This design was run with a modified .lib file in place of the original IHP SG13G2 PDK's. Gate delays, capacitances and power were changed (see the excerpt below), so these are not the results of the original IHP SG13G2. The PDK's .lef, .gds and wire RC files are unchanged.

**config.mk**
```make
export PLATFORM = ihp-sg13g2
export DESIGN_NAME = ex_muldiv_unit
export DESIGN_NICKNAME = d
export VERILOG_FILES = /design/src/rtl/ex_muldiv_unit.sv
export SDC_FILE = /design/constraint.sdc
export NUM_CORES = 1
export LEC_CHECK = 0
export BUFFER_PORTS_ARGS = -buffer_cell sg13g2_buf_2
export CAP_MARGIN = 5
export CORE_ASPECT_RATIO = 1.4
export CORE_MARGIN = 24
export CORE_UTILIZATION = 30
export DETAILED_ROUTE_END_ITERATION = 12
export LIB_FILES = /design/modified/sg13g2_stdcell_typ_1p20V_25C.lib
export MAX_ROUTING_LAYER = Metal4
export PLACE_DENSITY_LB_ADDON = 0.05
export SLEW_MARGIN = 40
export SYNTH_ARGS = -nofsm -noshare
export SYNTH_HDL_FRONTEND = slang
export SYNTH_SLANG_ARGS = --single-unit
```
**constraint.sdc**
```tcl
create_clock -name clk -period 5.4 [get_ports clk]
set_clock_uncertainty 0.05 [all_clocks]
set_input_delay 0.54 -clock clk [delete_from_list [all_inputs] [get_ports clk]]
set_output_delay 0.54 -clock clk [all_outputs]
set_load 0.01 [all_outputs]
```
**src/rtl/ex_muldiv_unit.sv**
```systemverilog
// Iterative RV32M multiply/divide engine for the execute stage.
// Shift-add multiply and restoring divide on operand magnitudes, one bit per cycle,
// with the sign applied and the result selected when the last iteration completes.
module ex_muldiv_unit #(
  parameter int unsigned WIDTH = 32
) (
  input  logic             clk,
  input  logic             rst,
  input  logic             flush,
  input  logic             start,
  input  logic [2:0]       funct3,
  input  logic [WIDTH-1:0] lhs,
  input  logic [WIDTH-1:0] rhs,
  output logic             stall,
  output logic             resultValid,
  output logic [WIDTH-1:0] result
);

  localparam int unsigned     CntW    = $clog2(WIDTH) + 1;
  localparam logic [CntW-1:0] CntInit = CntW'(WIDTH);
  localparam logic [CntW-1:0] CntOne  = CntW'(1);
  localparam logic [WIDTH-1:0] MinNeg = {1'b1, {(WIDTH-1){1'b0}}};

  typedef enum logic [1:0] {StIdle, StRun, StDone} stateT;

  stateT             stateQ, stateD;
  logic [CntW-1:0]   cntQ, cntD;
  logic [2:0]        opQ, opD;
  logic [WIDTH-1:0]  lhsMagQ, lhsMagD;
  logic [WIDTH-1:0]  rhsMagQ, rhsMagD;
  logic              negQ, negD;
  logic              specialQ, specialD;
  logic [WIDTH-1:0]  specialValQ, specialValD;
  // hiQ/loQ hold {product hi, multiplier/product lo} or {remainder, dividend/quotient}
  logic [WIDTH-1:0]  hiQ, hiD;
  logic [WIDTH-1:0]  loQ, loD;
  logic [WIDTH-1:0]  resultQ, resultD;

  // Start-cycle operand decode
  logic             lhsSigned, rhsSigned, lhsNeg, rhsNeg, isRem, divZero, divOvf;
  logic [WIDTH-1:0] lhsMag, rhsMag;

  // Decode signedness, magnitudes and special cases from the live inputs
  always_comb begin
    lhsSigned = (funct3 == 3'b001) | (funct3 == 3'b010) | (funct3 == 3'b100) |
                (funct3 == 3'b110);
    rhsSigned = (funct3 == 3'b001) | (funct3 == 3'b100) | (funct3 == 3'b110);
    lhsNeg    = lhsSigned & lhs[WIDTH-1];
    rhsNeg    = rhsSigned & rhs[WIDTH-1];
    lhsMag    = lhsNeg ? (~lhs + 1'b1) : lhs;
    rhsMag    = rhsNeg ? (~rhs + 1'b1) : rhs;
    isRem     = funct3[2] & funct3[1];
    divZero   = funct3[2] & (rhs == '0);
    divOvf    = funct3[2] & ~funct3[0] & (lhs == MinNeg) & (rhs == '1);
  end

  // One iteration step and final result shaping
  logic [WIDTH:0]     mulSum, divShift, divDiff;
  logic               divFits;
  logic [WIDTH-1:0]   iterHi, iterLo, divVal, divSigned, finalVal;
  logic [2*WIDTH-1:0] prod, prodSigned;

  // Compute the next iteration and the value that would be presented in DONE
  always_comb begin
    mulSum   = {1'b0, hiQ} + (loQ[0] ? {1'b0, lhsMagQ} : '0);
    divShift = {hiQ, loQ[WIDTH-1]};
    divDiff  = divShift - {1'b0, rhsMagQ};
    divFits  = ~divDiff[WIDTH];
    if (opQ[2]) begin
      iterHi = divFits ? divDiff[WIDTH-1:0] : divShift[WIDTH-1:0];
      iterLo = {loQ[WIDTH-2:0], divFits};
    end else begin
      iterHi = mulSum[WIDTH:1];
      iterLo = {mulSum[0], loQ[WIDTH-1:1]};
    end
    prod       = {iterHi, iterLo};
    prodSigned = negQ ? (~prod + 1'b1) : prod;
    divVal     = opQ[1] ? iterHi : iterLo;
    divSigned  = negQ ? (~divVal + 1'b1) : divVal;
    if (specialQ) begin
      finalVal = specialValQ;
    end else if (opQ[2]) begin
      finalVal = divSigned;
    end else if (opQ[1:0] == 2'b00) begin
      finalVal = prodSigned[WIDTH-1:0];
    end else begin
      finalVal = prodSigned[2*WIDTH-1:WIDTH];
    end
  end

  // Next-state logic: latch on start, iterate in RUN, present in DONE
  always_comb begin
    stateD      = stateQ;
    cntD        = cntQ;
    opD         = opQ;
    lhsMagD     = lhsMagQ;
    rhsMagD     = rhsMagQ;
    negD        = negQ;
    specialD    = specialQ;
    specialValD = specialValQ;
    hiD         = hiQ;
    loD         = loQ;
    resultD     = resultQ;
    unique case (stateQ)
      StIdle: begin
        if (start && !flush) begin
          stateD      = StRun;
          cntD        = CntInit;
          opD         = funct3;
          lhsMagD     = lhsMag;
          rhsMagD     = rhsMag;
          negD        = isRem ? lhsNeg : (lhsNeg ^ rhsNeg);
          specialD    = divZero | divOvf;
          // Divide by zero wins over overflow (rhs cannot be both 0 and -1)
          specialValD = divZero ? (isRem ? lhs : '1) : (isRem ? '0 : MinNeg);
          hiD         = '0;
          loD         = funct3[2] ? lhsMag : rhsMag;
        end
      end
      StRun: begin
        if (flush) begin
          stateD = StIdle;
        end else begin
          hiD  = iterHi;
          loD  = iterLo;
          cntD = cntQ - CntOne;
          if (cntQ == CntOne) begin
            stateD  = StDone;
            resultD = finalVal;
          end
        end
      end
      StDone: begin
        // Same instruction is still in EX, so start is ignored here
        stateD = StIdle;
      end
      default: stateD = StIdle;
    endcase
  end

  // State and datapath registers
  always_ff @(posedge clk or negedge rst) begin
    if (!rst) begin
      stateQ      <= StIdle;
      cntQ        <= '0;
      opQ         <= '0;
      lhsMagQ     <= '0;
      rhsMagQ     <= '0;
      negQ        <= 1'b0;
      specialQ    <= 1'b0;
      specialValQ <= '0;
      hiQ         <= '0;
      loQ         <= '0;
      resultQ     <= '0;
    end else begin
      stateQ      <= stateD;
      cntQ        <= cntD;
      opQ         <= opD;
      lhsMagQ     <= lhsMagD;
      rhsMagQ     <= rhsMagD;
      negQ        <= negD;
      specialQ    <= specialD;
      specialValQ <= specialValD;
      hiQ         <= hiD;
      loQ         <= loD;
      resultQ     <= resultD;
    end
  end

  // Outputs: stall must drop asynchronously while reset is held
  always_comb begin
    stall       = rst & (((stateQ == StIdle) & start & ~flush) | (stateQ == StRun));
    resultValid = (stateQ == StDone);
    result      = resultQ;
  end

endmodule

```
**ihp-sg13g2_excerpts/config.mk**
```make
# Some lines of ihp-sg13g2/config.mk
# The design's config.mk overrides what is set with ?=.
export DONT_USE_CELLS += \
sg13g2_lgcp_1 \
sg13g2_sighold \
sg13g2_slgcp_1 \
sg13g2_dfrbp_2
export IO_PLACER_V ?= Metal2
export IO_PLACER_H ?= Metal3
export CORE_MARGIN ?= 17.5
export PLACE_DENSITY ?= 0.65
export MIN_ROUTING_LAYER    ?= Metal2
export MAX_ROUTING_LAYER    ?= Metal5
```
**ihp-sg13g2_excerpts/tech.lef**
```lef
# Some lines of ihp-sg13g2/lef/sg13g2_tech.lef
LAYER Metal1
  TYPE ROUTING ;
  DIRECTION HORIZONTAL ;
  PITCH 0.42 ;
  WIDTH 0.16 ;
END Metal1
LAYER Metal2
  TYPE ROUTING ;
  DIRECTION VERTICAL ;
  PITCH 0.48 ;
  WIDTH 0.20 ;
END Metal2
LAYER Metal3
  TYPE ROUTING ;
  DIRECTION HORIZONTAL ;
  PITCH 0.42 ;
  WIDTH 0.20 ;
END Metal3
LAYER Metal4
  TYPE ROUTING ;
  DIRECTION VERTICAL ;
  PITCH 0.48 ;
  WIDTH 0.20 ;
END Metal4
LAYER Metal5
  TYPE ROUTING ;
  DIRECTION HORIZONTAL ;
  PITCH 0.42 ;
  WIDTH 0.20 ;
END Metal5
# Some lines of ihp-sg13g2/lef/sg13g2_stdcell.lef
SITE CoreSite
  CLASS CORE ;
  SIZE 0.48 BY 3.78 ;
END CoreSite
```
**ihp-sg13g2_excerpts/setRC.tcl**
```tcl
# Some lines of ihp-sg13g2/setRC.tcl
# Resistance in kohm and capacitance in pF, per um of wire. Final timing uses extracted values instead.
set_layer_rc -layer Metal2 -resistance 2.53519E-03 -capacitance 1.69121E-04
set_layer_rc -layer Metal3 -resistance 1.54329E-03 -capacitance 1.82832E-04
set_layer_rc -layer Metal4 -resistance 6.31424E-04 -capacitance 1.66454E-04
set_layer_rc -layer Metal5 -resistance 6.84051E-04 -capacitance 8.57431E-05
set_wire_rc -signal -resistance 2.07259E-03 -capacitance 1.73072E-04
set_wire_rc -clock -resistance 2.48603E-03 -capacitance 1.44812E-04
```
**ihp-sg13g2_excerpts/modified/cells.lib**
```liberty
/* modified .lib: these are not the original PDK's values */
/* An excerpt, not the whole library; the values are the modified ones that the flow read. Cells:
   for some kinds of gate, the type with the most instances after synthesis of run 1. It also covers
   part of the worst setup path after layout of run 1. Delay tables are given for some arcs of that
   path, cut to the rows and columns near its slews and loads. Of an arc's conditions, only those
   that set its delay on the path are kept. Further tables are examples, with their first few index
   points only. Other cells, attributes and tables are omitted. */
/* /design/modified/sg13g2_stdcell_typ_1p20V_25C.lib (modified) */
library (sg13g2_stdcell_typ_1p20V_25C) {
  delay_model : table_lookup;
  capacitive_load_unit (1,pf);
  leakage_power_unit : "1pW";
  time_unit : "1ns";
  voltage_unit : "1V";
  nom_voltage : 1.2;
  power_lut_template (POWER_7x7ds1) {
    variable_1 : input_transition_time;
    variable_2 : total_output_net_capacitance;
  }
  lu_table_template (TIMING_DELAY_7x7ds1) {
    variable_1 : input_net_transition;
    variable_2 : total_output_net_capacitance;
  }
  power_lut_template (passive_POWER_7x1ds1) {
    variable_1 : input_transition_time;
  }
  cell (sg13g2_a21oi_1) {
    area : 9.072;
    cell_leakage_power : 177.439;
    pin (Y) {
      direction : "output";
      function : "!((A1*A2)+B1)";
    }
    pin (A1) {
      direction : "input";
      capacitance : 0.0030742;
      rise_capacitance : 0.00304564;
      fall_capacitance : 0.00310276;
    }
    pin (A2) {
      direction : "input";
      capacitance : 0.00311048;
      rise_capacitance : 0.00315774;
      fall_capacitance : 0.00306322;
    }
    pin (B1) {
      direction : "input";
      capacitance : 0.00293586;
      rise_capacitance : 0.00300778;
      fall_capacitance : 0.00286395;
    }
  }
  cell (sg13g2_a221oi_1) {
    area : 14.5152;
    pin (Y) {
      direction : "output";
      function : "!((A1*A2)+(B1*B2)+C1)";
      timing () {
        related_pin : "B1";
        timing_sense : negative_unate;
        timing_type : combinational;
        when : "(A1 * !A2 * B2 * !C1)";
        cell_fall (TIMING_DELAY_7x7ds1) {
          index_1 ("0.174, 0.3294, 0.6408, 1.263");
          index_2 ("0.001, 0.0234");
          values ( \
            "0.078821, 0.178378", \
            "0.10147, 0.226578", \
            "0.132868, 0.298972", \
            "0.173529, 0.401199" \
          );
        }
      }
    }
    pin (A1) {
      direction : "input";
      capacitance : 0.00302588;
      rise_capacitance : 0.00300008;
      fall_capacitance : 0.00305169;
    }
    pin (A2) {
      direction : "input";
      capacitance : 0.00306252;
      rise_capacitance : 0.00311178;
      fall_capacitance : 0.00301327;
    }
    pin (B1) {
      direction : "input";
      capacitance : 0.00298302;
      rise_capacitance : 0.00297453;
      fall_capacitance : 0.00299151;
    }
    pin (B2) {
      direction : "input";
      capacitance : 0.003081;
      rise_capacitance : 0.00314695;
      fall_capacitance : 0.00301506;
    }
    pin (C1) {
      direction : "input";
      capacitance : 0.00291302;
      rise_capacitance : 0.00299204;
      fall_capacitance : 0.002834;
    }
  }
  cell (sg13g2_and2_1) {
    area : 9.072;
    cell_leakage_power : 382.556;
    pin (X) {
      direction : "output";
      function : "(A*B)";
      timing () {
        related_pin : "B";
        timing_sense : positive_unate;
        timing_type : combinational;
        cell_fall (TIMING_DELAY_7x7ds1) {
          index_1 ("0.0186, 0.0966");
          index_2 ("0.001, 0.0234");
          values ( \
            "0.0387102, 0.074318", \
            "0.0613405, 0.0976607" \
          );
        }
      }
    }
    pin (A) {
      direction : "input";
      capacitance : 0.00266969;
      rise_capacitance : 0.00267159;
      fall_capacitance : 0.00266778;
    }
    pin (B) {
      direction : "input";
      capacitance : 0.00266293;
      rise_capacitance : 0.00271897;
      fall_capacitance : 0.00260688;
    }
  }
  cell (sg13g2_buf_1) {
    area : 7.2576;
    cell_leakage_power : 290.134;
    pin (X) {
      direction : "output";
      function : "A";
      timing () {
        related_pin : "A";
        timing_sense : positive_unate;
        timing_type : combinational;
        cell_fall (TIMING_DELAY_7x7ds1) {
          index_1 ("0.0186, 0.0966, 0.174, 0.3294, 0.6408");
          index_2 ("0.0234, 0.039, 0.0648, 0.108");
          values ( \
            "0.0679713, 0.0899476, 0.126106, 0.186572", \
            "0.0895457, 0.111564, 0.147751, 0.208224", \
            "0.102982, 0.125069, 0.161352, 0.221802", \
            "0.122591, 0.144618, 0.180942, 0.241411", \
            "0.149481, 0.17153, 0.207768, 0.268026" \
          );
        }
      }
    }
    pin (A) {
      direction : "input";
      capacitance : 0.00289714;
      rise_capacitance : 0.00293469;
      fall_capacitance : 0.00285958;
    }
  }
  cell (sg13g2_dfrbpq_1) {
    area : 48.9888;
    cell_leakage_power : 1026.14;
    pin (Q) {
      direction : "output";
      function : "IQ";
      timing () {
        related_pin : "CLK";
        timing_sense : non_unate;
        timing_type : rising_edge;
        cell_fall (TIMING_DELAY_7x7ds1) {
          index_1 ("0.0186, 0.0966");
          index_2 ("0.039, 0.0648");
          values ( \
            "0.158425, 0.195558", \
            "0.183042, 0.220156" \
          );
        }
      }
    }
    pin (CLK) {
      direction : "input";
      capacitance : 0.0026035;
      rise_capacitance : 0.00279119;
      fall_capacitance : 0.00238453;
      internal_power () {
        rise_power (passive_POWER_7x1ds1) {
          index_1 ("0.0186, 0.0966");
          values ( \
            "0.00618621, 0.00596988" \
          );
        }
      }
    }
    pin (D) {
      direction : "input";
      capacitance : 0.00133444;
      rise_capacitance : 0.00132496;
      fall_capacitance : 0.00134394;
    }
    pin (RESET_B) {
      direction : "input";
      capacitance : 0.00478146;
      rise_capacitance : 0.00479079;
      fall_capacitance : 0.00477368;
    }
    ff (IQ,IQN) {
      clear : "RESET_B'";
      clocked_on : "CLK";
      next_state : "D";
    }
  }
  cell (sg13g2_inv_1) {
    area : 5.4432;
    cell_leakage_power : 120.336;
    pin (Y) {
      direction : "output";
      function : "!(A)";
    }
    pin (A) {
      direction : "input";
      capacitance : 0.00369901;
      rise_capacitance : 0.00376577;
      fall_capacitance : 0.00363227;
    }
  }
  cell (sg13g2_inv_2) {
    area : 7.2576;
    pin (Y) {
      direction : "output";
      function : "!(A)";
      timing () {
        related_pin : "A";
        timing_sense : negative_unate;
        timing_type : combinational;
        cell_fall (TIMING_DELAY_7x7ds1) {
          index_1 ("0.174, 0.3294, 0.6408, 1.263");
          index_2 ("0.001, 0.0468");
          values ( \
            "0.042103, 0.148166", \
            "0.0528541, 0.197838", \
            "0.0674205, 0.271244", \
            "0.0865847, 0.372869" \
          );
        }
      }
    }
    pin (A) {
      direction : "input";
      capacitance : 0.0073206;
      rise_capacitance : 0.00745156;
      fall_capacitance : 0.00718962;
    }
  }
  cell (sg13g2_mux2_1) {
    area : 18.144;
    cell_leakage_power : 566.58;
    pin (X) {
      direction : "output";
      function : "(!S*A0)+(S*A1)";
      timing () {
        related_pin : "S";
        timing_sense : positive_unate;
        timing_type : combinational;
        when : "(!A0 * A1)";
        cell_fall (TIMING_DELAY_7x7ds1) {
          index_1 ("0.0186, 0.0966");
          index_2 ("0.001, 0.0234, 0.039");
          values ( \
            "0.101737, 0.163657, 0.197575", \
            "0.130397, 0.192531, 0.226798" \
          );
        }
      }
    }
    pin (A0) {
      direction : "input";
      capacitance : 0.00269713;
      rise_capacitance : 0.00273832;
      fall_capacitance : 0.00265594;
    }
    pin (A1) {
      direction : "input";
      capacitance : 0.00279807;
      rise_capacitance : 0.00283909;
      fall_capacitance : 0.00275705;
    }
    pin (S) {
      direction : "input";
      capacitance : 0.0048988;
      rise_capacitance : 0.00494369;
      fall_capacitance : 0.00485391;
    }
  }
  cell (sg13g2_nand2_1) {
    area : 7.2576;
    cell_leakage_power : 192.552;
    pin (Y) {
      direction : "output";
      function : "!(A*B)";
      internal_power () {
        related_pin : "B";
        rise_power (POWER_7x7ds1) {
          index_1 ("0.0186, 0.0966");
          index_2 ("0.001, 0.0234, 0.039");
          values ( \
            "0.00111253, 0.00119667, 0.0011826", \
            "0.00102552, 0.00111903, 0.001122" \
          );
        }
      }
    }
    pin (A) {
      direction : "input";
      capacitance : 0.00363627;
      rise_capacitance : 0.00368883;
      fall_capacitance : 0.00358372;
    }
    pin (B) {
      direction : "input";
      capacitance : 0.00375243;
      rise_capacitance : 0.003901;
      fall_capacitance : 0.00360385;
    }
  }
  cell (sg13g2_nand3_1) {
    area : 9.072;
    pin (Y) {
      direction : "output";
      function : "!(A*B*C)";
      timing () {
        related_pin : "C";
        timing_sense : negative_unate;
        timing_type : combinational;
        cell_fall (TIMING_DELAY_7x7ds1) {
          index_1 ("0.0186, 0.0966, 0.174");
          index_2 ("0.001, 0.0234, 0.039");
          values ( \
            "0.0348622, 0.117433, 0.17412", \
            "0.0505647, 0.136495, 0.193487", \
            "0.0609323, 0.152612, 0.210354" \
          );
        }
      }
    }
    pin (A) {
      direction : "input";
      capacitance : 0.00362851;
      rise_capacitance : 0.00367383;
      fall_capacitance : 0.00358319;
    }
    pin (B) {
      direction : "input";
      capacitance : 0.00379196;
      rise_capacitance : 0.00392479;
      fall_capacitance : 0.00365913;
    }
    pin (C) {
      direction : "input";
      capacitance : 0.00375375;
      rise_capacitance : 0.00390632;
      fall_capacitance : 0.00360119;
    }
  }
  cell (sg13g2_nor2_1) {
    area : 7.2576;
    cell_leakage_power : 120.239;
    pin (Y) {
      direction : "output";
      function : "!(A+B)";
    }
    pin (A) {
      direction : "input";
      capacitance : 0.00392248;
      rise_capacitance : 0.00388571;
      fall_capacitance : 0.00395924;
    }
    pin (B) {
      direction : "input";
      capacitance : 0.00376559;
      rise_capacitance : 0.00386067;
      fall_capacitance : 0.00367049;
    }
  }
  cell (sg13g2_nor3_2) {
    area : 16.3296;
    pin (Y) {
      direction : "output";
      function : "!(A+B+C)";
      timing () {
        related_pin : "A";
        timing_sense : negative_unate;
        timing_type : combinational;
        cell_rise (TIMING_DELAY_7x7ds1) {
          index_1 ("0.0186, 0.0966, 0.174, 0.3294, 0.6408");
          index_2 ("0.001, 0.0468, 0.078, 0.1296");
          values ( \
            "0.0544599, 0.21412, 0.321227, 0.497975", \
            "0.0740145, 0.235459, 0.342954, 0.520252", \
            "0.0856245, 0.252414, 0.35994, 0.537394", \
            "0.100256, 0.282986, 0.392263, 0.570183", \
            "0.116318, 0.333974, 0.451417, 0.634962" \
          );
        }
      }
    }
    pin (A) {
      direction : "input";
      capacitance : 0.00743;
      rise_capacitance : 0.00734514;
      fall_capacitance : 0.00751486;
    }
    pin (B) {
      direction : "input";
      capacitance : 0.00741982;
      rise_capacitance : 0.00741769;
      fall_capacitance : 0.00742194;
    }
    pin (C) {
      direction : "input";
      capacitance : 0.00718769;
      rise_capacitance : 0.00740866;
      fall_capacitance : 0.0069667;
    }
  }
  cell (sg13g2_o21ai_1) {
    area : 9.072;
    cell_leakage_power : 211.489;
    pin (Y) {
      direction : "output";
      function : "!((A1+A2)*B1)";
      timing () {
        related_pin : "A1";
        timing_sense : negative_unate;
        timing_type : combinational;
        cell_rise (TIMING_DELAY_7x7ds1) {
          index_1 ("0.0186, 0.0966");
          index_2 ("0.001, 0.0234, 0.039");
          values ( \
            "0.0581521, 0.194555, 0.287956", \
            "0.082953, 0.222748, 0.316395" \
          );
        }
      }
      internal_power () {
        related_pin : "B1";
        rise_power (POWER_7x7ds1) {
          index_1 ("0.0186, 0.0966");
          index_2 ("0.001, 0.0234");
          values ( \
            "0.00105295, 0.00137225", \
            "0.00095759, 0.0012255" \
          );
        }
      }
    }
    pin (A1) {
      direction : "input";
      capacitance : 0.00350641;
      rise_capacitance : 0.00360275;
      fall_capacitance : 0.00341008;
    }
    pin (A2) {
      direction : "input";
      capacitance : 0.00347422;
      rise_capacitance : 0.00366864;
      fall_capacitance : 0.00327981;
    }
    pin (B1) {
      direction : "input";
      capacitance : 0.00333802;
      rise_capacitance : 0.0034316;
      fall_capacitance : 0.00324443;
    }
  }
  cell (sg13g2_or2_1) {
    area : 9.072;
    cell_leakage_power : 282.642;
    pin (X) {
      direction : "output";
      function : "(A+B)";
    }
    pin (A) {
      direction : "input";
      capacitance : 0.00227125;
      rise_capacitance : 0.00226256;
      fall_capacitance : 0.00227993;
    }
    pin (B) {
      direction : "input";
      capacitance : 0.00211335;
      rise_capacitance : 0.00216104;
      fall_capacitance : 0.00206565;
    }
  }
  cell (sg13g2_or3_1) {
    area : 12.7008;
    pin (X) {
      direction : "output";
      function : "(A+B+C)";
      timing () {
        related_pin : "B";
        timing_sense : positive_unate;
        timing_type : combinational;
        cell_fall (TIMING_DELAY_7x7ds1) {
          index_1 ("0.174, 0.3294");
          index_2 ("0.001, 0.0234");
          values ( \
            "0.175397, 0.251466", \
            "0.207055, 0.286417" \
          );
        }
      }
    }
    pin (A) {
      direction : "input";
      capacitance : 0.00238669;
      rise_capacitance : 0.00239643;
      fall_capacitance : 0.00237697;
    }
    pin (B) {
      direction : "input";
      capacitance : 0.00232542;
      rise_capacitance : 0.00235923;
      fall_capacitance : 0.00229161;
    }
    pin (C) {
      direction : "input";
      capacitance : 0.00221083;
      rise_capacitance : 0.00229944;
      fall_capacitance : 0.00212224;
    }
  }
  cell (sg13g2_xnor2_1) {
    area : 14.5152;
    cell_leakage_power : 500.551;
    pin (Y) {
      direction : "output";
      function : "!(A^B)";
      timing () {
        related_pin : "A";
        timing_sense : non_unate;
        timing_type : combinational;
        cell_rise (TIMING_DELAY_7x7ds1) {
          index_1 ("0.0186, 0.0966, 0.174");
          index_2 ("0.001, 0.0234, 0.039");
          values ( \
            "0.0511323, 0.17523, 0.259766", \
            "0.0770215, 0.205468, 0.290346", \
            "0.0931044, 0.231585, 0.317196" \
          );
        }
      }
    }
    pin (A) {
      direction : "input";
      capacitance : 0.00635262;
      rise_capacitance : 0.00639013;
      fall_capacitance : 0.00631512;
    }
    pin (B) {
      direction : "input";
      capacitance : 0.00574979;
      rise_capacitance : 0.00577386;
      fall_capacitance : 0.00572572;
    }
  }
}
```
# results with the modified .lib
# ---- Yosys cells after proc, flatten, opt, wreduce, memory -nomap -nowiden
# Cells that the tools add are included.
dict set report totals {
  wordCells 95
  regBits 205
}
dict set report op_classes {
  muxes 30
  add_sub_neg 7
  reduce_logical 10
  bitwise 25
  n_eq_ne 12
}
# cell n
set ops {}
lappend ops {{two-way mux 32 bit} 19}
lappend ops {{case mux 32 bit (2 select lines)} 2}
lappend ops {{adder 32 x 1 -> 32 bit (second input constant)} 3}
lappend ops {{inverter 32 bit} 3}
lappend ops {{adder 64 x 1 -> 64 bit (second input constant)} 1}
lappend ops {{equality test 32 bit (second input constant)} 2}
lappend ops {{two-way mux 64 bit} 1}
lappend ops {{inverter 64 bit} 1}
lappend ops {{adder 32 x 32 -> 33 bit} 1}
lappend ops {{subtractor 33 x 32 -> 33 bit} 1}
lappend ops {{zero test 32 bit} 1}
lappend ops {{two-way mux 6 bit} 2}
lappend ops {{case mux 6 bit (2 select lines)} 1}
lappend ops {{bitwise AND 1 bit} 10}
lappend ops {{bitwise OR 1 bit} 7}
lappend ops {{equality test 3 bit (second input constant)} 2}
lappend ops {{equality test 6 x 1 -> 1 bit (second input constant)} 1}
lappend ops {{two-way mux 2 bit} 3}
lappend ops {{AND reduction 3 bit} 2}
lappend ops {{subtractor 6 x 1 -> 6 bit (second input constant)} 1}
lappend ops {{zero test 2 bit} 2}
lappend ops {{!= test 2 bit (second input constant)} 2}
lappend ops {{case mux 2 bit (2 select lines)} 1}
lappend ops {{AND reduction 2 bit} 2}
lappend ops {{11 further kinds} 13}

# ---- Depth between registers and ports, before layout
# Gate-level depths: netlist of run 1.
dict set report logic_depth {
  word_depth 9
  ltp_mapped 27
}

# ---- Worst setup path before layout of run 1
# No wires, ideal clock.
dict set report synth_timing {
  path_type {input port to flip-flop}
  start {input lhs[0]}
  end {register loQ[30]}
  slack_ns 2.879
  path_buffers 5
  t_arrival_ns 2.393
  stages 21
  cell_sequence {buf_2 nor4_2 nand4_1 nor4_2 nand3b_1 buf_1 nor4_2 nand3_1 buf_1 nor4_2 nand2b_1 or2_1 buf_1 or4_1 or2_1 buf_2 o21ai_1 xor2_1 mux2_1 mux2_1 a21oi_1}
}
dict set report synth_via {
  elab_chain_cells 6
}
# element line
set synth_lines {}
lappend synth_lines {{start: declaration} 12} ;# input logic [WIDTH-1:0] lhs,
lappend synth_lines {{inverter 32 bit} 50} ;# lhsMag = lhsNeg ? (~lhs + 1'b1) : lhs;
lappend synth_lines {{adder 32 x 1 -> 32 bit} 50}
lappend synth_lines {{two-way mux 32 bit} 50}
lappend synth_lines {{two-way mux 32 bit} 117} ;# loD = funct3[2] ? lhsMag : rhsMag;
lappend synth_lines {{two-way mux 32 bit} 106} ;# if (start && !flush) begin
lappend synth_lines {{case mux 32 bit (2 select lines)} 104} ;# unique case (stateQ)
lappend synth_lines {{end signal: assignment} 165} ;# loQ <= loD;
lappend synth_lines {{end: declaration} 36} ;# logic [WIDTH-1:0] loQ, loD;
# No other way between the ends. The select of a mux whose other input is x is not followed.
# A chain may end at the register's enable or synchronous reset.

# ---- Worst setup path in the final report of run 1
dict set report layout_timing {
  start {register hiQ[22]}
  end {register resultQ[31] (netlist: result[31])}
}
dict set report layout_via {
  elab_chain_cells 9
}
# element line
set layout_lines {}
lappend layout_lines {{start: declaration} 35} ;# logic [WIDTH-1:0] hiQ, hiD;
lappend layout_lines {{start signal: assignment} 164} ;# hiQ <= hiD;
lappend layout_lines {{subtractor 33 x 32 -> 33 bit} 67} ;# divDiff = divShift - {1'b0, rhsMagQ};
lappend layout_lines {{two-way mux 32 bit / inverter 1 bit (equally long branches)} {70, 68}}
lappend layout_lines {{two-way mux 32 bit} 69} ;# if (opQ[2]) begin
lappend layout_lines {{inverter 64 bit / two-way mux 32 bit (equally long branches)} {77, 78}}
lappend layout_lines {{adder 64 x 1 -> 64 bit / inverter 32 bit (equally long branches)} {77, 79}}
lappend layout_lines {{two-way mux 64 bit / adder 32 x 1 -> 32 bit (equally long branches)} {77, 79}}
lappend layout_lines {{two-way mux 32 bit, on equally long branches} {84, 79}}
lappend layout_lines {{two-way mux 32 bit *} 82} ;# end else if (opQ[2]) begin
lappend layout_lines {{two-way mux 32 bit *} 80} ;# if (specialQ) begin
lappend layout_lines {{end signal: assignment} 166} ;# resultQ <= resultD;
lappend layout_lines {{end: declaration} 37} ;# logic [WIDTH-1:0] resultQ, resultD;
# Mark *: on every way between the ends. The rest lies on a longest branch, timed or not.

# ---- The excerpt's cells in the synthesized netlist of run 1
# cell n total_area_um2
set synth_cell_usage {}
lappend synth_cell_usage {nand2_1 409 2968.4}
lappend synth_cell_usage {o21ai_1 361 3275.0}
lappend synth_cell_usage {buf_1 280 2032.1}
lappend synth_cell_usage {nor2_1 241 1749.1}
lappend synth_cell_usage {a21oi_1 221 2004.9}
lappend synth_cell_usage {dfrbpq_1 205 10042.7}
lappend synth_cell_usage {xnor2_1 134 1945.0}
lappend synth_cell_usage {nand3_1 123 1115.9}
lappend synth_cell_usage {inv_1 110 598.8}
lappend synth_cell_usage {mux2_1 89 1614.8}
lappend synth_cell_usage {and2_1 80 725.8}
lappend synth_cell_usage {a221oi_1 78 1132.2}
lappend synth_cell_usage {or2_1 45 408.2}
lappend synth_cell_usage {or3_1 26 330.2}
lappend synth_cell_usage {nor3_2 10 163.3}
lappend synth_cell_usage {inv_2 7 50.8}
lappend synth_cell_usage {{other types (22)} 724 8551.0}
lappend synth_cell_usage {total 3143 38708.1}

# ---- Worst setup path after layout of run 1, arc by arc
# With extracted wires. A load is pins plus wire; the timer also models wire resistance, so a delay can differ from the table's value at that load.
dict set report layout_path_start {
  path_type {flip-flop to flip-flop}
  launch_clock_arrival_ns 0.1732
}
# cell pins edges input_wire_delay_ns input_transition_ns fanout output_load_pF arc_delay_ns
set layout_path_arcs {}
lappend layout_path_arcs {dfrbpq_1 CLK->Q rise->fall 0.0000 0.0162 8 0.0392 0.1576}
lappend layout_path_arcs {buf_1 A->X fall->fall 0.0007 0.0814 7 0.0288 0.0926}
lappend layout_path_arcs {and2_1 B->X fall->fall 0.0003 0.0600 2 0.0100 0.0651}
lappend layout_path_arcs {a221oi_1 B2->Y fall->rise 0.0001 0.0259 1 0.0052 0.1192}
lappend layout_path_arcs {nand4_1 D->Y rise->fall 0.0000 0.1063 1 0.0105 0.1147}
lappend layout_path_arcs {a221oi_1 B1->Y fall->rise 0.0002 0.0909 7 0.0446 0.4135}
lappend layout_path_arcs {inv_2 A->Y rise->fall 0.0014 0.4875 3 0.0138 0.1089}
lappend layout_path_arcs {o21ai_1 A1->Y fall->rise 0.0001 0.0869 7 0.0380 0.3061}
lappend layout_path_arcs {a221oi_1 B1->Y rise->fall 0.0008 0.3432 4 0.0222 0.2224}
lappend layout_path_arcs {buf_1 A->X fall->fall 0.0001 0.1769 6 0.0318 0.1148}
lappend layout_path_arcs {buf_1 A->X fall->fall 0.0008 0.0663 5 0.0339 0.0954}
lappend layout_path_arcs {buf_1 A->X fall->fall 0.0011 0.0698 7 0.0291 0.0901}
lappend layout_path_arcs {buf_1 A->X fall->fall 0.0002 0.0606 7 0.0402 0.1031}
lappend layout_path_arcs {mux2_1 S->X fall->fall 0.0002 0.0816 2 0.0082 0.1449}
lappend layout_path_arcs {a221oi_1 A1->Y fall->rise 0.0000 0.0459 2 0.0126 0.1785}
lappend layout_path_arcs {nand4_1 D->Y rise->fall 0.0002 0.1749 4 0.0250 0.1987}
lappend layout_path_arcs {nor3_2 A->Y fall->rise 0.0005 0.1966 8 0.0612 0.3049}
lappend layout_path_arcs {nand3_1 A->Y rise->fall 0.0033 0.3171 6 0.0466 0.2779}
lappend layout_path_arcs {or3_1 B->X fall->fall 0.0025 0.2563 2 0.0139 0.2370}
lappend layout_path_arcs {nor3_2 A->Y fall->rise 0.0001 0.0694 2 0.0088 0.0945}
lappend layout_path_arcs {or4_1 C->X rise->rise 0.0001 0.0880 1 0.0053 0.1102}
lappend layout_path_arcs {nand3_1 C->Y rise->fall 0.0000 0.0387 1 0.0026 0.0450}
dict set report layout_path_end {
  t_arrival_ns 3.7810
  required_ns 5.4462
  slack_ns 1.6652
}

# results with the modified .lib
==> results of run 1 <==
where the power goes:
part / switching (W) / total, W / internal [W]
clock network: 0.000563 / 0.00122 / 0.000644
registers: 0.000388 / 0.00187 / 0.00148
logic: 0.00359 / 0.00485 / 0.00126
synth_stat cells, drive strengths merged (45+ instances only):
master / instances
and2: 80
o21ai: 361
nand3: 123
nor2: 242
nand2b: 78
xnor2: 134
dfrbpq: 205
a221oi: 78
mux2: 89
a22oi: 56
inv: 117
a21oi: 225
or2: 45
nor2b: 72
nand2: 409
nor3: 85
xor2: 59
nand4: 62
a21o: 79
buf: 384
layout make-up:
class,count,share of cell area
Clock buffer,33,0.0374
Clock inverter,1,0.000182
Inverter,117,0.0163
Multi-Input combinational cell,2437,0.618
Sequential cell,205,0.251
Timing Repair Buffer,397,0.0768
through the flow:
stage | utilization | instance area (um2) | worst slack (ps)
after floorplan | - | 38700 | 2880
after global placement | 0.302 | 38500 | 1770
after detailed placement | 0.302 | 38500 | 1690
after CTS | 0.314 | 40000 | 1680
after global routing | 0.314 | 40000 | 1300
final | 0.314 | 40000 | 1670
worst max path at each step:
| stage | startpoint | endpoint | slack [ps] |
|---|---|---|---|
| 3_3_place_gp | hiQ[22] | result[31] | 1770 |
| 4_1_cts | hiQ[22] | result[31] | 1680 |
| 3_5_place_dp | hiQ[22] | result[31] | 1690 |
| 6_report | hiQ[22] | result[31] | 1670 |
| 5_1_grt | hiQ[22] | result[22] | 1300 |
| 2_1_floorplan | lhs[0] | loQ[30] | 2880 |
worst min-delay path, stage by stage, from the launching register on:
cell	delay [ps]
dfrbpq_1	110
nand2_1	20
o21ai_1	30
routing by layer:
metal   part of all wire  GRT usage
Metal5                 0          -
Metal4             0.036    0.00454
Metal3              0.47      0.170
Metal2              0.50      0.239
state kept, by name (all words and copies together), names as in the netlist:
| signal | flops |
|---|---|
| opQ | 3 |
| loQ | 32 |
| specialQ | 1 |
| cntQ | 6 |
| hiQ | 32 |
| rhsMagQ | 32 |
| negQ | 1 |
| lhsMagQ | 32 |
| result | 32 |
| stateQ | 2 |
| specialValQ | 32 |
logic make-up (layout without fill, tap and decap cells):
family | after synthesis | in the layout
muxes | 93 | 93
and+or+nand+nor | 1352 | 1352
xor gates and xnor gates | 193 | 193
DFF | 205 | 205
AOI/OAI and AO/OA | 799 | 799
buffers and inverters | 501 | 548
==> results.sh, run 1 <==
export IMPL_drcViolationCount=0
export IMPL_fill_cells=8852
export IMPL_vias_per_cell=7.07
export IMPL_drv_cap=0
export IMPL_cts_htree_levels=2
export IMPL_regToRegStartpoint="hiQ[22]"
export IMPL_hold_viol=0
export IMPL_cts_root_buffer="buf_16"
export IMPL_synth_seq_cells=205
export IMPL_synth_flop_cell="dfrbpq_1"
export IMPL_synth_comb_area_leader="simple AND/OR/NAND/NOR gates"
export IMPL_insertion_delay_ps=180
export IMPL_wl_metal3_um=61400
export IMPL_drive_gt1_frac=0.0577
export IMPL_worstHoldEndpoint="specialValQ[2]"
export IMPL_slowest_stage="a221oi_1"
export IMPL_ir_drop_v=0.00453
export IMPL_worstPathCellList="buf_1, and2_1, a221oi_1, nand4_1, a221oi_1, inv_2, o21ai_1, a221oi_1, buf_1, buf_1, buf_1, buf_1, mux2_1, a221oi_1, nand4_1, nor3_2, nand3_1, or3_1, nor3_2, or4_1, nand3_1"
export IMPL_tritoncts="built"
export IMPL_crit_type="reg2reg"
export IMPL_worst_pin_slew_ps=742
export IMPL_metal2_length_um=65900
export IMPL_p_leak_nw=11500
export IMPL_antenna_found_initial=0
export IMPL_clock_sinks=205
export IMPL_reg2reg_slack_ps=1670
export IMPL_finalSetupTns_ps=0
export IMPL_critPathBufInv=6
export IMPL_drv_fanout=0
export IMPL_period_minus_slack_ps=3730
export IMPL_cp_data_arrival_time_ps=3780
export IMPL_grt_use_total=0.140
export IMPL_pin_count=105
export IMPL_min_delay_start="specialValQ[2]"
export IMPL_grt_pass1_vias=22600
export IMPL_routedWlPerCell_um=41.4
export IMPL_max_freq_mhz=268
export IMPL_hold_slack_ps=134
export IMPL_dieHeight_um=473
export IMPL_finalPower_w=0.00794
export IMPL_die_area_um2=166000
export IMPL_netlist_area_um2=38700
export IMPL_synthTopCellsByArea="dfrbpq_1 (26%), o21ai_1 (8.5%), nand2_1 (7.7%)"
export IMPL_fp_dieW_um=352
export IMPL_final_common_cell="nand2_1"
export IMPL_slew_viol_final=0
export IMPL_cp_depth=21
export IMPL_cpLargestDelayFamily="simple AND/OR/NAND/NOR gates"
export IMPL_syn_to_final_growth_pct=3.26
export IMPL_synth_mux_area_frac=0.0457
export IMPL_timing_rr_end="result[31]"
export IMPL_synth_top_area_frac=0.259
export IMPL_grt_overflow=0
export IMPL_initial_core_util=0.304
export IMPL_multiInputGateArea_um2=24700
export IMPL_clock_path_buffers=3
export IMPL_min_period_over_period=0.692
export IMPL_finalWeightedCongestion=0.619
export IMPL_antenna_cells=0
export IMPL_synthSimpleGateAreaFrac=0.311
export IMPL_syn_area_per_cell_um2=12.3
export IMPL_cts_resized_gates=0
export IMPL_hpwl_um=112000
export IMPL_clkTransAtPathRegs_ps=20
export IMPL_firstDrtPassIters=5
export IMPL_seq_area_um2=10000
export IMPL_report_final_setup_viol=0
export IMPL_synth_compound_area_frac=0.209
export IMPL_yosysTopAreaCell="dfrbpq_1"
export IMPL_grt_pass1_wl_um=188000
export IMPL_cts_inserted_buffers=31
export IMPL_ys_seq_area_frac=0.259
export IMPL_cts_hold_buf=0
export IMPL_power_density_nw_per_um2=199
export IMPL_end_kind="flip-flop"
export IMPL_max_stage_delay_ps=410
export IMPL_postSynthCellCount=3143
export IMPL_cp_common_cell="buf_1"
export IMPL_coreArea_um2=127000
export IMPL_hold_path_depth=2
export IMPL_nets=3260
export IMPL_crit_required_ps=5450
export IMPL_outcome="complete, no violations"
export IMPL_stdcell_count=3190
export IMPL_finalWirelength_um=132000
export IMPL_maxSlewHeadroom=0.704
export IMPL_drtIter0Drc=1575
export IMPL_synth_xor_area_share=0.0724
export IMPL_io_buffers=104
export IMPL_layout_common_cells="nand2_1 (409), o21ai_1 (361), buf_1 (293), nor2_1 (241), a21oi_1 (221)"
export IMPL_post_synth_num_cell_types=38
export IMPL_dp_cells=3156
export IMPL_well_tap_count=0
export IMPL_ant_nets=0
export IMPL_yosys_warnings=1
export IMPL_postCtsSetupBuffers=0
export IMPL_metal4WireLength_um=4790
export IMPL_rr_worst_depth=21
export IMPL_start_kind="flip-flop"
export IMPL_min_path_type="reg2reg"
export IMPL_grt_start_max_net_pins=9
export IMPL_critical_path_max_fanout=8
export IMPL_grt_setup_unrepaired="no"
export IMPL_std_cell_rows=111
export IMPL_dr_total_vias=22500
export IMPL_synth_nets=3214
No activity file was read; power rests on OpenSTA's default activity.
==> inputs of run 2 (changes only) <==
- clock period: 5.4 -> 3.3 ns (I/O delays scaled with it)
# results with the modified .lib
==> run 2 against run 1 <==
Effect of this change: via count is 1.7% higher; critical path depth stayed put; count of clock-buffer cells in the layout stayed put; cell count is 1.5% higher; global-route usage is 0.34 points higher; hold slack better by 0.66 ps; flip-flop and latch count stayed put; critical path type unchanged.
==> results.sh, run 2 (synthesis gave the netlist of run 1 again) <==
export IMPL_period_minus_slack_ps=3010
export IMPL_ant_nets=0
export IMPL_grt_setup_unrepaired="no"
export IMPL_coreArea_um2=127000
export IMPL_grt_use_total=0.144
export IMPL_layout_common_cells="nand2_1 (409), o21ai_1 (361), buf_1 (328), nor2_1 (241), a21oi_1 (221)"
export IMPL_die_area_um2=166000
export IMPL_tritoncts="built"
export IMPL_fill_cells=8843
export IMPL_pin_count=105
export IMPL_finalSetupTns_ps=0
export IMPL_well_tap_count=0
export IMPL_initial_core_util=0.304
export IMPL_dr_total_vias=22900
export IMPL_routedWlPerCell_um=41.8
export IMPL_std_cell_rows=111
export IMPL_syn_to_final_growth_pct=4.32
export IMPL_drtIter0Drc=1659
export IMPL_crit_required_ps=3350
export IMPL_final_common_cell="nand2_1"
export IMPL_cts_htree_levels=2
export IMPL_postCtsSetupBuffers=0
export IMPL_ir_drop_v=0.0138
export IMPL_cts_root_buffer="buf_16"
export IMPL_worst_pin_slew_ps=497
export IMPL_cts_resized_gates=0
export IMPL_nets=3309
export IMPL_clock_sinks=205
export IMPL_hpwl_um=115000
export IMPL_clkTransAtPathRegs_ps=20
export IMPL_drv_cap=0
export IMPL_crit_type="reg2reg"
export IMPL_min_period_over_period=0.912
export IMPL_p_leak_nw=11500
export IMPL_cts_hold_buf=0
export IMPL_grt_overflow=0
export IMPL_finalWirelength_um=135000
export IMPL_drv_fanout=0
export IMPL_finalWeightedCongestion=0.627
export IMPL_max_freq_mhz=332
export IMPL_hold_viol=0
export IMPL_drive_gt1_frac=0.0611
export IMPL_start_kind="flip-flop"
export IMPL_min_path_type="reg2reg"
export IMPL_firstDrtPassIters=5
export IMPL_antenna_found_initial=2
export IMPL_grt_pass1_vias=23000
export IMPL_critical_path_max_fanout=8
export IMPL_power_density_nw_per_um2=327
export IMPL_clock_path_buffers=3
export IMPL_antenna_cells=0
export IMPL_maxSlewHeadroom=0.802
export IMPL_fp_dieW_um=352
export IMPL_drcViolationCount=0
export IMPL_slew_viol_final=0
export IMPL_vias_per_cell=7.08
export IMPL_outcome="complete, no violations"
export IMPL_grt_pass1_wl_um=191000
export IMPL_dieHeight_um=473
export IMPL_grt_start_max_net_pins=9
export IMPL_finalPower_w=0.0132
export IMPL_io_buffers=104
export IMPL_insertion_delay_ps=180
export IMPL_end_kind="flip-flop"
export IMPL_cp_data_arrival_time_ps=3060
export IMPL_cts_inserted_buffers=31
export IMPL_report_final_setup_viol=0
run 2: cell count changes in the layout (fill, tap and decap cells not counted), sizes merged:
cell | previous run | this run
buf | 430 | 479
run 2: final cells by class:
| class | count | area [um2] | share of cell area |
|---|---|---|---|
| clock inverters | 1 | 7.26 | 0.000180 |
| inverters | 117 | 650 | 0.0161 |
| clock buffers | 33 | 1500 | 0.0371 |
| repair buffers | 446 | 3480 | 0.0862 |
| multi-input cells | 2437 | 24700 | 0.612 |
| flip-flops and latches | 205 | 10000 | 0.249 |
run 2: power by group:
part	total, W	switching [W]	internal (W)
clock network	0.00199	0.000928	0.00105
logic	0.00810	0.00595	0.00215
registers	0.00310	0.000668	0.00243
total	0.0132	0.00754	0.00563
run 2: through the flow:
stage	std cells	hold WS, ps	setup slack, ps	cell area, um2	utilization
after floorplan	3143	122	978	38700	-
after global placement	3205	131	207	38900	0.305
after detailed placement	3205	132	189	38900	0.305
after CTS	3239	136	336	40400	0.317
after global routing	3239	144	49.7	40400	0.317
final	3239	135	289	40400	0.317
run 2: worst max-delay path: stages, from the launching register on:
cell,delay (ps)
dfrbpq_1,140
nor2b_2,110
o21ai_1,90
a221oi_1,190
o21ai_1,220
buf_1,100
a21oi_2,100
o21ai_1,110
a221oi_1,200
buf_8,100
buf_2,80
mux2_1,160
a221oi_1,100
buf_1,90
nand4_1,170
nor3_2,190
nand3_1,180
buf_1,90
or3_1,190
nor3_2,90
or4_1,100
nand3_1,50
run 2: worst paths after layout:
kind,from,depth (start not counted),to,slack (ps)
max reg2reg,rhsMagQ[0],21,result[31],290
max in group asynchronous,rst,6,rhsMagQ[5],2070
min in group asynchronous,rst,1,specialValQ[24],280
min,specialValQ[9],2,specialValQ[9],130
min reg2reg,specialValQ[9],2,specialValQ[9],130
max,rhsMagQ[0],21,result[31],290
run 2: routing by layer:
layer,global-route usage,routed length [um]
Metal2,0.248,66900
Metal3,0.172,62500
Metal4,0.00492,5880
Metal5,-,0
==> inputs of run 3 (changes only) <==
- ABC_AREA: not set -> 1
# results with the modified .lib
==> run 3 against run 2 <==
Effect of this change: power decreased by 21%; utilization increased by 1.4 points; fmax decreased by 0.25%; flip-flop and latch count unchanged; synthesized cell count decreased by 15%; via count decreased by 19%; first-iteration DRC count decreased by 34%; largest power group unchanged.
==> results.sh, run 3 <==
export IMPL_utilization=0.331
export IMPL_cp_data_arrival_time_ps=3050
export IMPL_min_delay_start="result[19]"
export IMPL_cts_root_buffer="buf_16"
export IMPL_p_leak_nw=9090
export IMPL_seq_area_um2=10000
export IMPL_stdcell_count=2905
export IMPL_dieHeight_um=430
export IMPL_ir_drop_v=0.0125
export IMPL_crit_required_ps=3340
export IMPL_synth_seq_cells=205
export IMPL_yosys_warnings=1
export IMPL_ys_top_cells_by_count="nand2_1 (542), a21oi_1 (317), nor2_1 (288)"
export IMPL_clock_sinks=205
export IMPL_max_freq_mhz=331
export IMPL_antenna_cells=0
export IMPL_cp_common_cell="nor2_1"
export IMPL_min_period_over_period=0.915
export IMPL_grt_overflow=0
export IMPL_slowest_stage="nor3_1"
export IMPL_fp_dieW_um=321
export IMPL_cts_hold_buf=0
export IMPL_cpLargestDelayFamily="simple AND/OR/NAND/NOR gates"
export IMPL_syn_area_per_cell_um2=11.7
export IMPL_critPathBufInv=6
export IMPL_clkTransAtPathRegs_ps=20
export IMPL_antenna_found_initial=0
export IMPL_period_minus_slack_ps=3020
export IMPL_tritoncts="built"
export IMPL_grt_setup_unrepaired="no"
export IMPL_drv_cap=0
export IMPL_pin_count=105
export IMPL_hpwl_um=84800
export IMPL_drv_fanout=0
export IMPL_grt_use_total=0.129
export IMPL_netlist_area_um2=31300
export IMPL_drive_gt1_frac=0.0823
export IMPL_min_path_type="reg2reg"
export IMPL_worst_pin_slew_ps=507
export IMPL_hold_viol=0
export IMPL_max_stage_delay_ps=140
export IMPL_synth_most_common_cell="nand2_1"
export IMPL_critical_path_max_fanout=4
export IMPL_well_tap_count=0
export IMPL_firstDrtPassIters=5
export IMPL_grt_pass1_wl_um=143000
export IMPL_routedWlPerCell_um=34.5
export IMPL_design_area_um2=34100
export IMPL_grt_start_max_net_pins=9
export IMPL_outcome="complete, no violations"
export IMPL_insertion_delay_ps=170
export IMPL_grt_pass1_vias=18300
export IMPL_die_area_um2=138000
export IMPL_power_density_nw_per_um2=306
export IMPL_crit_type="in2reg"
export IMPL_post_synth_num_cell_types=36
export IMPL_end_kind="flip-flop"
export IMPL_clock_path_buffers=3
export IMPL_coreArea_um2=103000
export IMPL_cts_htree_levels=2
export IMPL_finalSetupTns_ps=0
export IMPL_vias_per_cell=6.40
export IMPL_dp_cells=2867
export IMPL_finalWirelength_um=100000
export IMPL_maxSlewHeadroom=0.798
export IMPL_fill_cells=7232
export IMPL_regToRegStartpoint="hiQ[0]"
export IMPL_crit_start="lhs[0]"
export IMPL_ys_seq_area_frac=0.321
export IMPL_layout_common_cells="nand2_1 (542), a21oi_1 (316), nor2_1 (287), inv_1 (259), buf_1 (244)"
export IMPL_cts_inserted_buffers=31
export IMPL_multiInputGateArea_um2=18300
export IMPL_std_cell_rows=100
export IMPL_postSynthCellCount=2683
export IMPL_syn_to_final_growth_pct=9.07
export IMPL_ant_nets=0
export IMPL_synth_flop_cell="dfrbpq_1"
export IMPL_synth_nets=2754
export IMPL_start_kind="input port"
export IMPL_nets=2975
export IMPL_synth_top_area_frac=0.321
export IMPL_dr_total_vias=18600
export IMPL_drcViolationCount=0
export IMPL_initial_core_util=0.303
export IMPL_finalWeightedCongestion=0.620
export IMPL_post_dp_cell_area_um2=32500
export IMPL_final_common_cell="nand2_1"
export IMPL_io_buffers=104
export IMPL_slew_viol_final=0
export IMPL_drtIter0Drc=1101
export IMPL_report_final_setup_viol=0
export IMPL_synthTopCellsByArea="dfrbpq_1 (32%), nand2_1 (13%), a21oi_1 (9.2%)"
export IMPL_yosysTopAreaCell="dfrbpq_1"
[run 3: cell types whose count changed in the layout (fill, tap and decap cells not counted), sizes merged, moves of 52 or more]
cell    before  now
a21o        79   22
a21oi      225  328
a221oi      78    4
and2        80   19
buf        479  384
inv        118  269
mux2        89    6
nand2      409  583
nand3      123  192
nor2       242  299
o21ai      361  220
xnor2      134   82
[run 3: per-layer routing]
layer	wire length, um	track usage	part of all wire	up-vias
Metal3	39500	0.132	0.39	458
Metal4	3860	0.000951	0.039	0
Metal2	56800	0.252	0.57	8810
Metal1	-	-	-	9338
Metal5	0	-	0	-
[run 3: kinds of logic (layout without fill, tap and decap cells)]
kind of cell | count (synthesis) | count (layout) | synth area share
AOI/OAI and AO/OA | 611 | 611 | 0.185
xor gates and xnor gates | 107 | 107 | 0.0497
buffers and inverters | 431 | 653 | 0.0936
DFF | 205 | 205 | 0.321
muxes | 6 | 6 | 0.00348
and+or+nand+nor | 1323 | 1323 | 0.348
[run 3: final timing paths]
| kind | endpoint | slack [ps] | cells past startpoint |
|---|---|---|---|
| worst max-delay path | loQ[31] | 280 | 34 |
| worst min-delay path | result[19] | 130 | 2 |
| worst max register to register | result[25] | 290 | 52 |
| worst min register to register | result[19] | 130 | 2 |
| max in group asynchronous | hiQ[24] | 1930 | 7 |
| min in group asynchronous | specialValQ[1] | 410 | 2 |
[run 3: final cells by class]
class                   count  area share
multi-input cells        2047       0.537
flip-flops and latches    205       0.295
repair buffers            351      0.0805
clock buffers              33      0.0439
inverters                 268      0.0437
clock inverters             1    0.000213
[run 3: repair_timing]
item,in CTS,in global routing
setup buffers,0,4
setup endpoints to repair,0,18
gates resized for setup,0,6
[run 3: metrics by stage]
step / setup WS (ps) / hold WS [ps] / total power [W]
after floorplan: 699 / 126 / 0.00646
after global placement: 190 / 130 / 0.00844
after detailed placement: 152 / 131 / 0.00845
after CTS: 175 / 134 / 0.0105
after global routing: 4.10 / 141 / 0.0113
final: 282 / 132 / 0.0104
[run 3: worst register-to-register path, delay by kind of cell, from the launching register on]
kind | cells | stage delay [ps]
simple gates | 48 | 2270
compound gates | 2 | 290
buf+inv | 2 | 180
flops | 1 | 150
[run 3: power by group]
group	total (W)	internal (W)	switching (W)
combinational	0.00561	0.00131	0.00430
sequential	0.00283	0.00241	0.000422
clock	0.00198	0.00105	0.000919
